--- src/rtl/note_decoder.sv ---
// Square-wave tone decoder: measures the period between rising edges of tone_in and maps it
// to one of ten note bands, committing a note only after STABLE_COUNT agreeing periods.
module note_decoder #(
    parameter int unsigned CLK_HZ       = 50_000_000,
    parameter int unsigned STABLE_COUNT = 3
) (
    input  logic        clk,
    input  logic        reset,
    input  logic        enable,
    input  logic        tone_in,
    output logic [3:0]  note,
    output logic        note_valid,
    output logic        note_change,
    output logic [19:0] period
);

    typedef enum logic [1:0] {
        S_IDLE    = 2'd0,
        S_ARMED   = 2'd1,
        S_MEASURE = 2'd2
    } state_t;

    localparam int unsigned BOUND_HZ [0:10] = '{247, 278, 312, 340, 371, 416, 467, 509, 555, 623, 698};
    localparam logic [31:0] TIMEOUT = (CLK_HZ / BOUND_HZ[0]) + 1;
    localparam logic [2:0]  STABLE  = 3'(STABLE_COUNT);
    localparam logic [3:0]  NO_NOTE = 4'hF;

    // Note k owns the half-open band (CLK_HZ/B[k+1], CLK_HZ/B[k]].
    function automatic logic [3:0] f_classify(input logic [31:0] p);
        logic [3:0] res;
        res = NO_NOTE;
        for (int k = 0; k < 10; k++) begin
            if ((p > (CLK_HZ / BOUND_HZ[k + 1])) && (p <= (CLK_HZ / BOUND_HZ[k])))
                res = 4'(k);
        end
        return res;
    endfunction

    logic        r_sync1, r_sync2, r_prev;
    state_t      r_state;
    logic [31:0] r_cnt;
    logic [3:0]  r_cand;
    logic [2:0]  r_match;
    logic [3:0]  r_note;
    logic        r_valid;
    logic        r_change;
    logic [19:0] r_period;

    state_t      w_nx_state;
    logic [31:0] w_nx_cnt;
    logic [3:0]  w_nx_cand;
    logic [2:0]  w_nx_match;
    logic [3:0]  w_nx_note;
    logic        w_nx_valid;
    logic        w_nx_change;
    logic [19:0] w_nx_period;
    logic        w_edge;
    logic        w_abort;
    logic [3:0]  w_class;

    assign w_edge  = r_sync2 & ~r_prev;
    assign w_abort = ~enable | ((r_state != S_IDLE) && (r_cnt == TIMEOUT));
    assign w_class = f_classify(r_cnt);

    always_comb begin
        w_nx_state  = r_state;
        w_nx_cnt    = r_cnt;
        w_nx_cand   = r_cand;
        w_nx_match  = r_match;
        w_nx_note   = r_note;
        w_nx_valid  = r_valid;
        w_nx_change = 1'b0;
        w_nx_period = r_period;
        if (w_abort) begin
            w_nx_state = S_IDLE;
            w_nx_cnt   = '0;
            w_nx_cand  = NO_NOTE;
            w_nx_match = '0;
            if (r_note != NO_NOTE) begin
                w_nx_note   = NO_NOTE;
                w_nx_valid  = 1'b0;
                w_nx_change = 1'b1;
            end
            // An edge coinciding with a timeout starts a fresh measurement.
            if (enable && w_edge) begin
                w_nx_state = S_ARMED;
                w_nx_cnt   = 32'd1;
            end
        end else begin
            case (r_state)
                S_IDLE: begin
                    if (w_edge) begin
                        w_nx_state = S_ARMED;
                        w_nx_cnt   = 32'd1;
                    end
                end
                S_ARMED, S_MEASURE: begin
                    if (w_edge) begin
                        w_nx_state  = S_MEASURE;
                        w_nx_cnt    = 32'd1;
                        w_nx_period = (r_cnt > 32'h000F_FFFF) ? 20'hF_FFFF : r_cnt[19:0];
                        if (w_class == r_cand) begin
                            w_nx_match = (r_match < STABLE) ? r_match + 3'd1 : r_match;
                        end else begin
                            w_nx_cand  = w_class;
                            w_nx_match = 3'd1;
                        end
                    end else if (r_cnt < TIMEOUT) begin
                        w_nx_cnt = r_cnt + 32'd1;
                    end
                end
                default: begin
                    w_nx_state = S_IDLE;
                end
            endcase
            if ((r_match == STABLE) && (r_cand != r_note)) begin
                w_nx_note   = r_cand;
                w_nx_valid  = (r_cand != NO_NOTE);
                w_nx_change = 1'b1;
            end
        end
    end

    always_ff @(posedge clk) begin
        if (reset) begin
            r_sync1  <= 1'b0;
            r_sync2  <= 1'b0;
            r_prev   <= 1'b0;
            r_state  <= S_IDLE;
            r_cnt    <= '0;
            r_cand   <= NO_NOTE;
            r_match  <= '0;
            r_note   <= NO_NOTE;
            r_valid  <= 1'b0;
            r_change <= 1'b0;
            r_period <= '0;
        end else begin
            r_sync1  <= tone_in;
            r_sync2  <= r_sync1;
            r_prev   <= r_sync2;
            r_state  <= w_nx_state;
            r_cnt    <= w_nx_cnt;
            r_cand   <= w_nx_cand;
            r_match  <= w_nx_match;
            r_note   <= w_nx_note;
            r_valid  <= w_nx_valid;
            r_change <= w_nx_change;
            r_period <= w_nx_period;
        end
    end

    assign note        = r_note;
    assign note_valid  = r_valid;
    assign note_change = r_change;
    assign period      = r_period;

endmodule

--- config.mk ---
export PLATFORM = asap7
export DESIGN_NAME = note_decoder
export DESIGN_NICKNAME = d
export VERILOG_FILES = /design/src/rtl/note_decoder.sv
export SDC_FILE = /design/constraint.sdc
export NUM_CORES = 1
export LEC_CHECK = 0
export BUFFER_PORTS_ARGS = -buffer_cell BUFx2_ASAP7_75t_R
export CORE_MARGIN = 0.5
export CORE_UTILIZATION = 61
export CORNER = TC
export DETAILED_ROUTE_END_ITERATION = 8
export PLACE_DENSITY = 0.82
export SLEW_MARGIN = 20
export SYNTH_ARGS = -nofsm -noshare
export SYNTH_HDL_FRONTEND = slang
export SYNTH_SLANG_ARGS = --single-unit
--- constraint.sdc ---
# times in ps, capacitances in fF
create_clock -name clk -period 486 [get_ports clk]
set_clock_uncertainty 5 [all_clocks]
set_input_delay 24.3 -clock clk [delete_from_list [all_inputs] [get_ports clk]]
set_output_delay 24.3 -clock clk [all_outputs]
set_load 2 [all_outputs]
==> results of run 1 <==
==> layout make-up <==
cell class                      instances  area, um^2
Clock inverter                          4       0.365
Tap cell                               74        2.16
Timing Repair Buffer                   73        5.86
Sequential cell                        70        20.4
Clock buffer                           12        1.74
Inverter                               73        3.19
Multi-Input combinational cell        335        36.4
Fill cell                             522        30.2
==> per-layer routing <==
metal,vias up,share of wire [%]
M6,0,0
M5,0,2.4
M2,2578,37
M1,1916,-
M7,-,0
M4,44,11
M3,337,50
==> sequential cells by signal (all words and copies together), names as in the netlist <==
| register | cells |
|---|---|
| note | 4 |
| note_change | 1 |
| note_valid | 1 |
| period | 20 |
| r_cand | 4 |
| r_cnt | 32 |
| r_match | 3 |
| r_prev | 1 |
| r_state | 2 |
| r_sync1 | 1 |
| r_sync2 | 1 |
==> where the power goes <==
group / internal (W) / switching, W / total, W / leakage, nW
logic: 0.0000216 / 0.0000243 / 0.0000460 / 52.1
clock network: 0.0000722 / 0.0000674 / 0.000140 / 2.79
registers: 0.000178 / 0.00000518 / 0.000183 / 15.3
==> path summary, 6_finish.rpt <==
path | startpoint | to | slack [ps] | cells after the start
worst min-delay path | reset | r_sync2 | 9 | 3
worst min register to register | r_sync1 | r_sync2 | 44 | 1
worst max register to register | r_cnt[7] | r_match[1] | 18 | 11
worst max-delay path | r_cnt[7] | r_match[1] | 18 | 11
==> metrics by stage <==
stage	area, um^2	setup WS, ps	power (W)	util [%]
floorplan	62.6	23.5	0.000227	-
global placement	67.5	31.2	0.000235	67.3
CTS	70.1	22.0	0.000369	69.9
detailed placement	67.5	26.1	0.000236	67.3
global route	70.1	7.38	0.000377	69.9
finish	70.1	18.1	0.000369	69.9
==> logic make-up (layout without fill, tap and decap cells) <==
kind of cell	Yosys count	in the layout	synth area share [%]
simple gates	212	212	33.2
compound gates	111	111	21.8
xor+xnor	12	12	3.07
buf+inv	107	162	9.31
flops	70	70	32.6
==> worst reg2reg max path, stage by stage (launching register included) <==
cell	delay (ps)
DFFHQNx1_ASAP7_75t_R	70
BUFx3_ASAP7_75t_R	31
OR2x2_ASAP7_75t_R	29
OR4x1_ASAP7_75t_R	46
OA21x2_ASAP7_75t_R	27
OR3x1_ASAP7_75t_R	39
AO32x1_ASAP7_75t_R	36
OR4x1_ASAP7_75t_R	44
XOR2x2_ASAP7_75t_R	38
AOI221x1_ASAP7_75t_R	26
AO21x1_ASAP7_75t_R	37
OA211x2_ASAP7_75t_R	38
==> cell usage after synthesis (3+ instances only) <==
library cell           n  area (um^2)
INVx1_ASAP7_75t_R     73         3.19
DFFHQNx1_ASAP7_75t_R  70         20.4
AND3x1_ASAP7_75t_R    34         2.97
BUFx2_ASAP7_75t_R     31         2.26
OR3x1_ASAP7_75t_R     27         2.36
AND2x2_ASAP7_75t_R    24         2.10
NAND2x1_ASAP7_75t_R   24         2.10
NOR2x1_ASAP7_75t_R    23         2.01
AO21x1_ASAP7_75t_R    22         1.92
AO221x1_ASAP7_75t_R   21         3.06
AND4x1_ASAP7_75t_R    14         1.43
AOI21x1_ASAP7_75t_R   14         1.63
OA21x2_ASAP7_75t_R    14         1.43
OAI21x1_ASAP7_75t_R   14         1.63
OR4x1_ASAP7_75t_R     14         1.43
AND5x1_ASAP7_75t_R    12         1.40
OR2x2_ASAP7_75t_R     12         1.05
OA211x2_ASAP7_75t_R   11         1.28
XOR2x2_ASAP7_75t_R     8         1.28
NAND3x1_ASAP7_75t_R    7         1.12
OR5x1_ASAP7_75t_R      6        0.700
AND4x2_ASAP7_75t_R     4        0.467
AOI211x1_ASAP7_75t_R   4        0.700
XNOR2x2_ASAP7_75t_R    4        0.642
AO211x2_ASAP7_75t_R    3        0.700
AO32x1_ASAP7_75t_R     3        0.350
NOR3x1_ASAP7_75t_R     3        0.481
==> what timing repair did <==
item / CTS / global route
setup endpoints to repair: 0 / 0
setup buffers: 0 / 0
hold endpoints to repair: 5 / 0
hold buffers: 7 / 0
==> results.md, run 1 <==
* Run status: finished clean
* Sink Count at 70
* Via count of the routed design at 4875
* Setup repair after global routing missed its margin: false
* Post-cts sizing count at 0
* Most frequent cell on the critical path: OR4x1_ASAP7_75t_R
* Total CTS buffers at 9
* Cell count after synthesis at 512
* Cell Rows at 37
* Number of nets still failing antenna checks after routing at 0
* Vias in the first global route at 4359
* Hold Path Class: in -> reg
* Avg Inst Size Synth at 0.122 um^2
* Post-detailed-route wirelength per cell at 2.01 um
* Clock edge transition at the registers on the reported setup and hold paths at 41 ps
* Number of vias per cell after detailed routing at 7.61
* Critical path arrival at 529 ps
* Sum of overflow across all layers after global routing at 0
* Worst path required time at 548 ps
* Maximum frequency from static timing analysis at 2.14 GHz
* Total number of nets in the final design at 566
* # DRC at 0
* Number of diodes added for antenna fixing at 0
* Netlist Area Pre-Place at 62.6 um^2
* Most common flop cell mapped by yosys: DFFHQNx1_ASAP7_75t_R
* Yosys warnings at 1
* Number of endpoints with negative hold slack in the final report at 0
* Highest-utilization routing layer at the global route stage: M2
* Critical-path maximum fanout at 4
* M3 Track Usage GR at 26.4%
* Max Buffers Root-to-Sink at 2
* Number of buffer cells added on primary ports at 29
* Final HPWL DP at 989 um
* Library cells used by synthesis at 38
* M2 Use GR at 31.0%
* Total count of max-transition violations in the final report at 0
* Area Overhead vs Synth at 11.9%
* Aggregate global-route resource usage at 13.2%
* Routability Congestion at 0.632
* Slew @ Worst Pin at 176 ps
* GR M4 Demand/Resource at 3.01%
* Length of the first detailed-routing pass in iterations at 4
* Commonest non-fill, non-tap cell in the layout: INVx1_ASAP7_75t_R
* Most frequent cells in the layout: INVx1_ASAP7_75t_R (73), DFFHQNx1_ASAP7_75t_R (70), BUFx2_ASAP7_75t_R (45), BUFx3_ASAP7_75t_R (37), AND3x1_ASAP7_75t_R (34)
* Startpoint class of the critical path: flip-flop
* Area of the die at 124 um^2
* Clock Latency Late Sink at 70 ps
* Starting density of the core at 62.4%
* Number of max-cap violations at 0
* Relative slew margins at 45.2%
* Total routed wire length on the M2 layer at 471 um
* Core outline area at 100 um^2
* Crit path max-delay cell type: DFFHQNx1_ASAP7_75t_R
* Deepest level of the CTS H-tree at 3
* Fraction of final layout cells with drive strength greater than 1 at 31.6%
* Buffer cell driving the clock tree root: BUFx2_ASAP7_75t_R
* Async set-reset flop share out of synthesis at 0%
* Number of placed cells counting well taps at 618
* Routed WL at 1.29 mm
* Buffer and inverter count on the worst path at 1
* Layout Cells excl Fill at 641
* Wire length of the first global-routing pass at 2.07 mm
* M4 WL at 140 um
* Final count of negative-setup-slack endpoints at 0
* CP delay by family, top: compound AO/OA/AOI/OAI gates
* WHS at 8.82 ps
* Slowest cell delay on critical path at 70 ps
* Post-synthesis sequential area ratio at 32.6%
* Cell breakdown of the critical path: BUFx3 -> OR2x2 -> OR4x1 -> OA21x2 -> OR3x1 -> AO32x1 -> OR4x1 -> XOR2x2 -> AOI221x1 -> AO21x1 -> OA211x2
* Number of I/O pins at 30
* #FFs+latches synth at 70
* Die X at 11.1 um
* Pwr Density at 5260 mW/mm^2
* Vert. Die Dim at 11.1 um
* Static Leakage at 70.2 nW
* Crit Path Category: reg -> reg
* Tcrit/Tclk final at 96.3%
* Endpoint kind of the worst setup timing path: flip-flop
* Total M3 wirelength after detailed routing at 643 um
* Nets in the synthesized netlist at 516
* Detailed Route Iter0 Violations at 157
* Peak ir drop on the vdd network at 3.76 mV
* Crit path time final at 468 ps
* CTS tree: done
* Largest net degree at the start of global routing at 28
* Final TNS setup at 0 ps
No activity file was read; power rests on OpenSTA's default activity.
==> run 2, diff against run 1 <==
Settings changed: BUFFER_PORTS_ARGS -buffer_cell BUFx2_ASAP7_75t_R to not set, CORE_UTILIZATION 61 to 64, DONT_BUFFER_PORTS set to 1, SLEW_MARGIN 20 to not set.
==> results.md, run 2 (synthesized netlist as in run 1, its figures left out) <==
* Fraction of final layout cells with drive strength greater than 1 at 29.8%
* Number of endpoints with negative hold slack in the final report at 0
* Most frequent cells in the layout: INVx1_ASAP7_75t_R (73), DFFHQNx1_ASAP7_75t_R (68), BUFx3_ASAP7_75t_R (42), AND3x1_ASAP7_75t_R (34), OR3x1_ASAP7_75t_R (27)
* Buffer cell driving the clock tree root: BUFx2_ASAP7_75t_R
* Post-placement setup slack at 17.0 ps
* Most frequent cell on the critical path: OR3x2_ASAP7_75t_R
* Area of the die at 119 um^2
* Total number of nets in the final design at 549
* Clock edge transition at the registers on the reported setup and hold paths at 41 ps
* Endpoint kind of the worst setup timing path: flip-flop
* Area Overhead vs Synth at 9.41%
* Buffer and inverter count on the worst path at 0
* Run status: finished clean
* Crit path time final at 479 ps
* CP delay by family, top: simple AND/OR/NAND/NOR gates
* Cell breakdown of the critical path: AND4x2 -> AND4x1 -> AND5x2 -> NOR2x2 -> AO211x2 -> OR4x2 -> OR3x2 -> OR3x2 -> OR4x1 -> AOI21x1
* Routed WL at 1.26 mm
* # DRC at 0
* Clock Latency Late Sink at 69 ps
* DP Area at 65.6 um^2
* Depth of the critical timing path with buffers and inverters included at 10
* Number of diodes added for antenna fixing at 0
* Post-route design area at 68.5 um^2
* Detailed Route Iter0 Violations at 153
* Peak ir drop on the vdd network at 2.31 mV
* Reg2reg end: r_cnt[26]
* Critical path arrival at 525 ps
* Top register by number of flip-flops: r_cnt
* Total count of max-transition violations in the final report at 0
* Final TNS setup at 0 ps
* Via count of the routed design at 4776
* Slowest cell delay on critical path at 69 ps
* Finished Core Util at 71.7%
* Pwr Total at 0.000323 W
* Die X at 10.9 um
* Flip-flop count of the largest register, all copies and words added at 32
* Final HPWL DP at 963 um
* Reg-to-reg critical path startpoint: r_cnt[29]
* Static Leakage at 67.6 nW
* Pwr Density at 4720 mW/mm^2
* Max Buffers Root-to-Sink at 2
* Sum of overflow across all layers after global routing at 0
* Number of vias per cell after detailed routing at 7.68
* Sink Count at 70
* Vert. Die Dim at 10.9 um
* Minimum setup slack in the final design at 6.68 ps
* Largest net degree at the start of global routing at 28
* Commonest non-fill, non-tap cell in the layout: INVx1_ASAP7_75t_R
* Cell Rows at 36
* R2R Setup Slk at 7 ps
* Deepest level of the CTS H-tree at 3
* Core outline area at 95.5 um^2
* Startpoint class of the critical path: flip-flop
* Final count of negative-setup-slack endpoints at 0
* Post-detailed-route wirelength per cell at 2.03 um
* Crit path max-delay cell type: DFFHQNx1_ASAP7_75t_R
* Number of buffer cells added on primary ports at 0
* Wire length of the first global-routing pass at 2.03 mm
* Hold Path Class: in -> reg
* Starting density of the core at 65.6%
* Critical-path maximum fanout at 6
* Worst setup path end: r_cnt[26]
* Number of max-cap violations at 0
* Relative slew margins at 58.5%
* Number of I/O pins at 30
* Number of nets still failing antenna checks after routing at 0
* Length in cells of the worst reg-to-reg path at 10
* Filler cell count in the final layout at 511
* Slew @ Worst Pin at 133 ps
* Vias in the first global route at 4262
* Maximum frequency from static timing analysis at 2.09 GHz
* Tcrit/Tclk final at 98.6%
* Worst path required time at 531 ps
* Setup repair after global routing missed its margin: false
* Length of the first detailed-routing pass in iterations at 4
* Beginning of the critical path: r_cnt[29]
* Crit Path Category: reg -> reg
* Routability Congestion at 0.645
* CTS tree: done
* Aggregate global-route resource usage at 13.1%
* Total CTS buffers at 9
run 2: cell count changes in the layout (fill, tap and decap cells not counted), sizes merged:
cell	previous run	this run
CKINVDC	0	1
INV	77	79
BUF	85	65
run 2: power breakdown:
part | internal [W] | switching, W
clock | 0.0000275 | 0.0000710
sequential | 0.000178 | 0.00000536
combinational | 0.0000184 | 0.0000228
run 2: worst min-delay path by stage:
stage                      start         end  slack, ps  depth (start not counted)
after floorplan           enable  r_state[0]         21                          1
after global placement     reset  r_state[1]         16                          1
after detailed placement   reset  r_state[1]         16                          1
after CTS                 enable    r_cnt[3]        0.7                          2
after global routing       reset      r_prev          9                          3
final                      reset      r_prev         12                          3
run 2: per-layer routing:
layer  part of all wire, %  track usage, %  wire [um]
M5                     2.6            3.95         33
M2                      38            30.8        476
M4                      10            3.11        127
M7                       0               0          0
M3                      50            26.1        626
M6                       0               0          0
run 2: area by class of cell:
type	count	area, um^2	share of cell area [%]
multi-input combinational	335	36.4	53.1
sequential	70	20.4	29.8
timing repair buffer	56	4.84	7.07
inverter	73	3.19	4.66
tap	72	2.10	3.06
clock inverter	7	0.904	1.32
clock buffer	9	0.656	0.958
run 2: through the flow:
| step | hold WS [ps] | std cells |
|---|---|---|
| 2_1_floorplan | 21.2 | 512 |
| 3_3_place_gp | 15.6 | 589 |
| 3_5_place_dp | 15.8 | 589 |
| 4_1_cts | 0.750 | 616 |
| 5_1_grt | 8.84 | 622 |
| 6_report | 12.3 | 622 |
run 2: what timing repair did:
| item | CTS | global route |
|---|---|---|
| gates resized for setup | 0 | 2 |
| setup endpoints to repair | 0 | 3 |
| endpoints found under the hold margin | 44 | 3 |
| setup buffers | 0 | 5 |
| hold buffers | 11 | 1 |
run 2: worst reg2reg max path, stage delays in order, from the launching register on:
cell                  delay (ps)
DFFHQNx1_ASAP7_75t_R          69
AND4x2_ASAP7_75t_R            45
AND4x1_ASAP7_75t_R            37
AND5x2_ASAP7_75t_R            53
NOR2x2_ASAP7_75t_R            19
AO211x2_ASAP7_75t_R           34
OR4x2_ASAP7_75t_R             50
OR3x2_ASAP7_75t_R             46
OR3x2_ASAP7_75t_R             46
OR4x1_ASAP7_75t_R             44
AOI21x1_ASAP7_75t_R           14
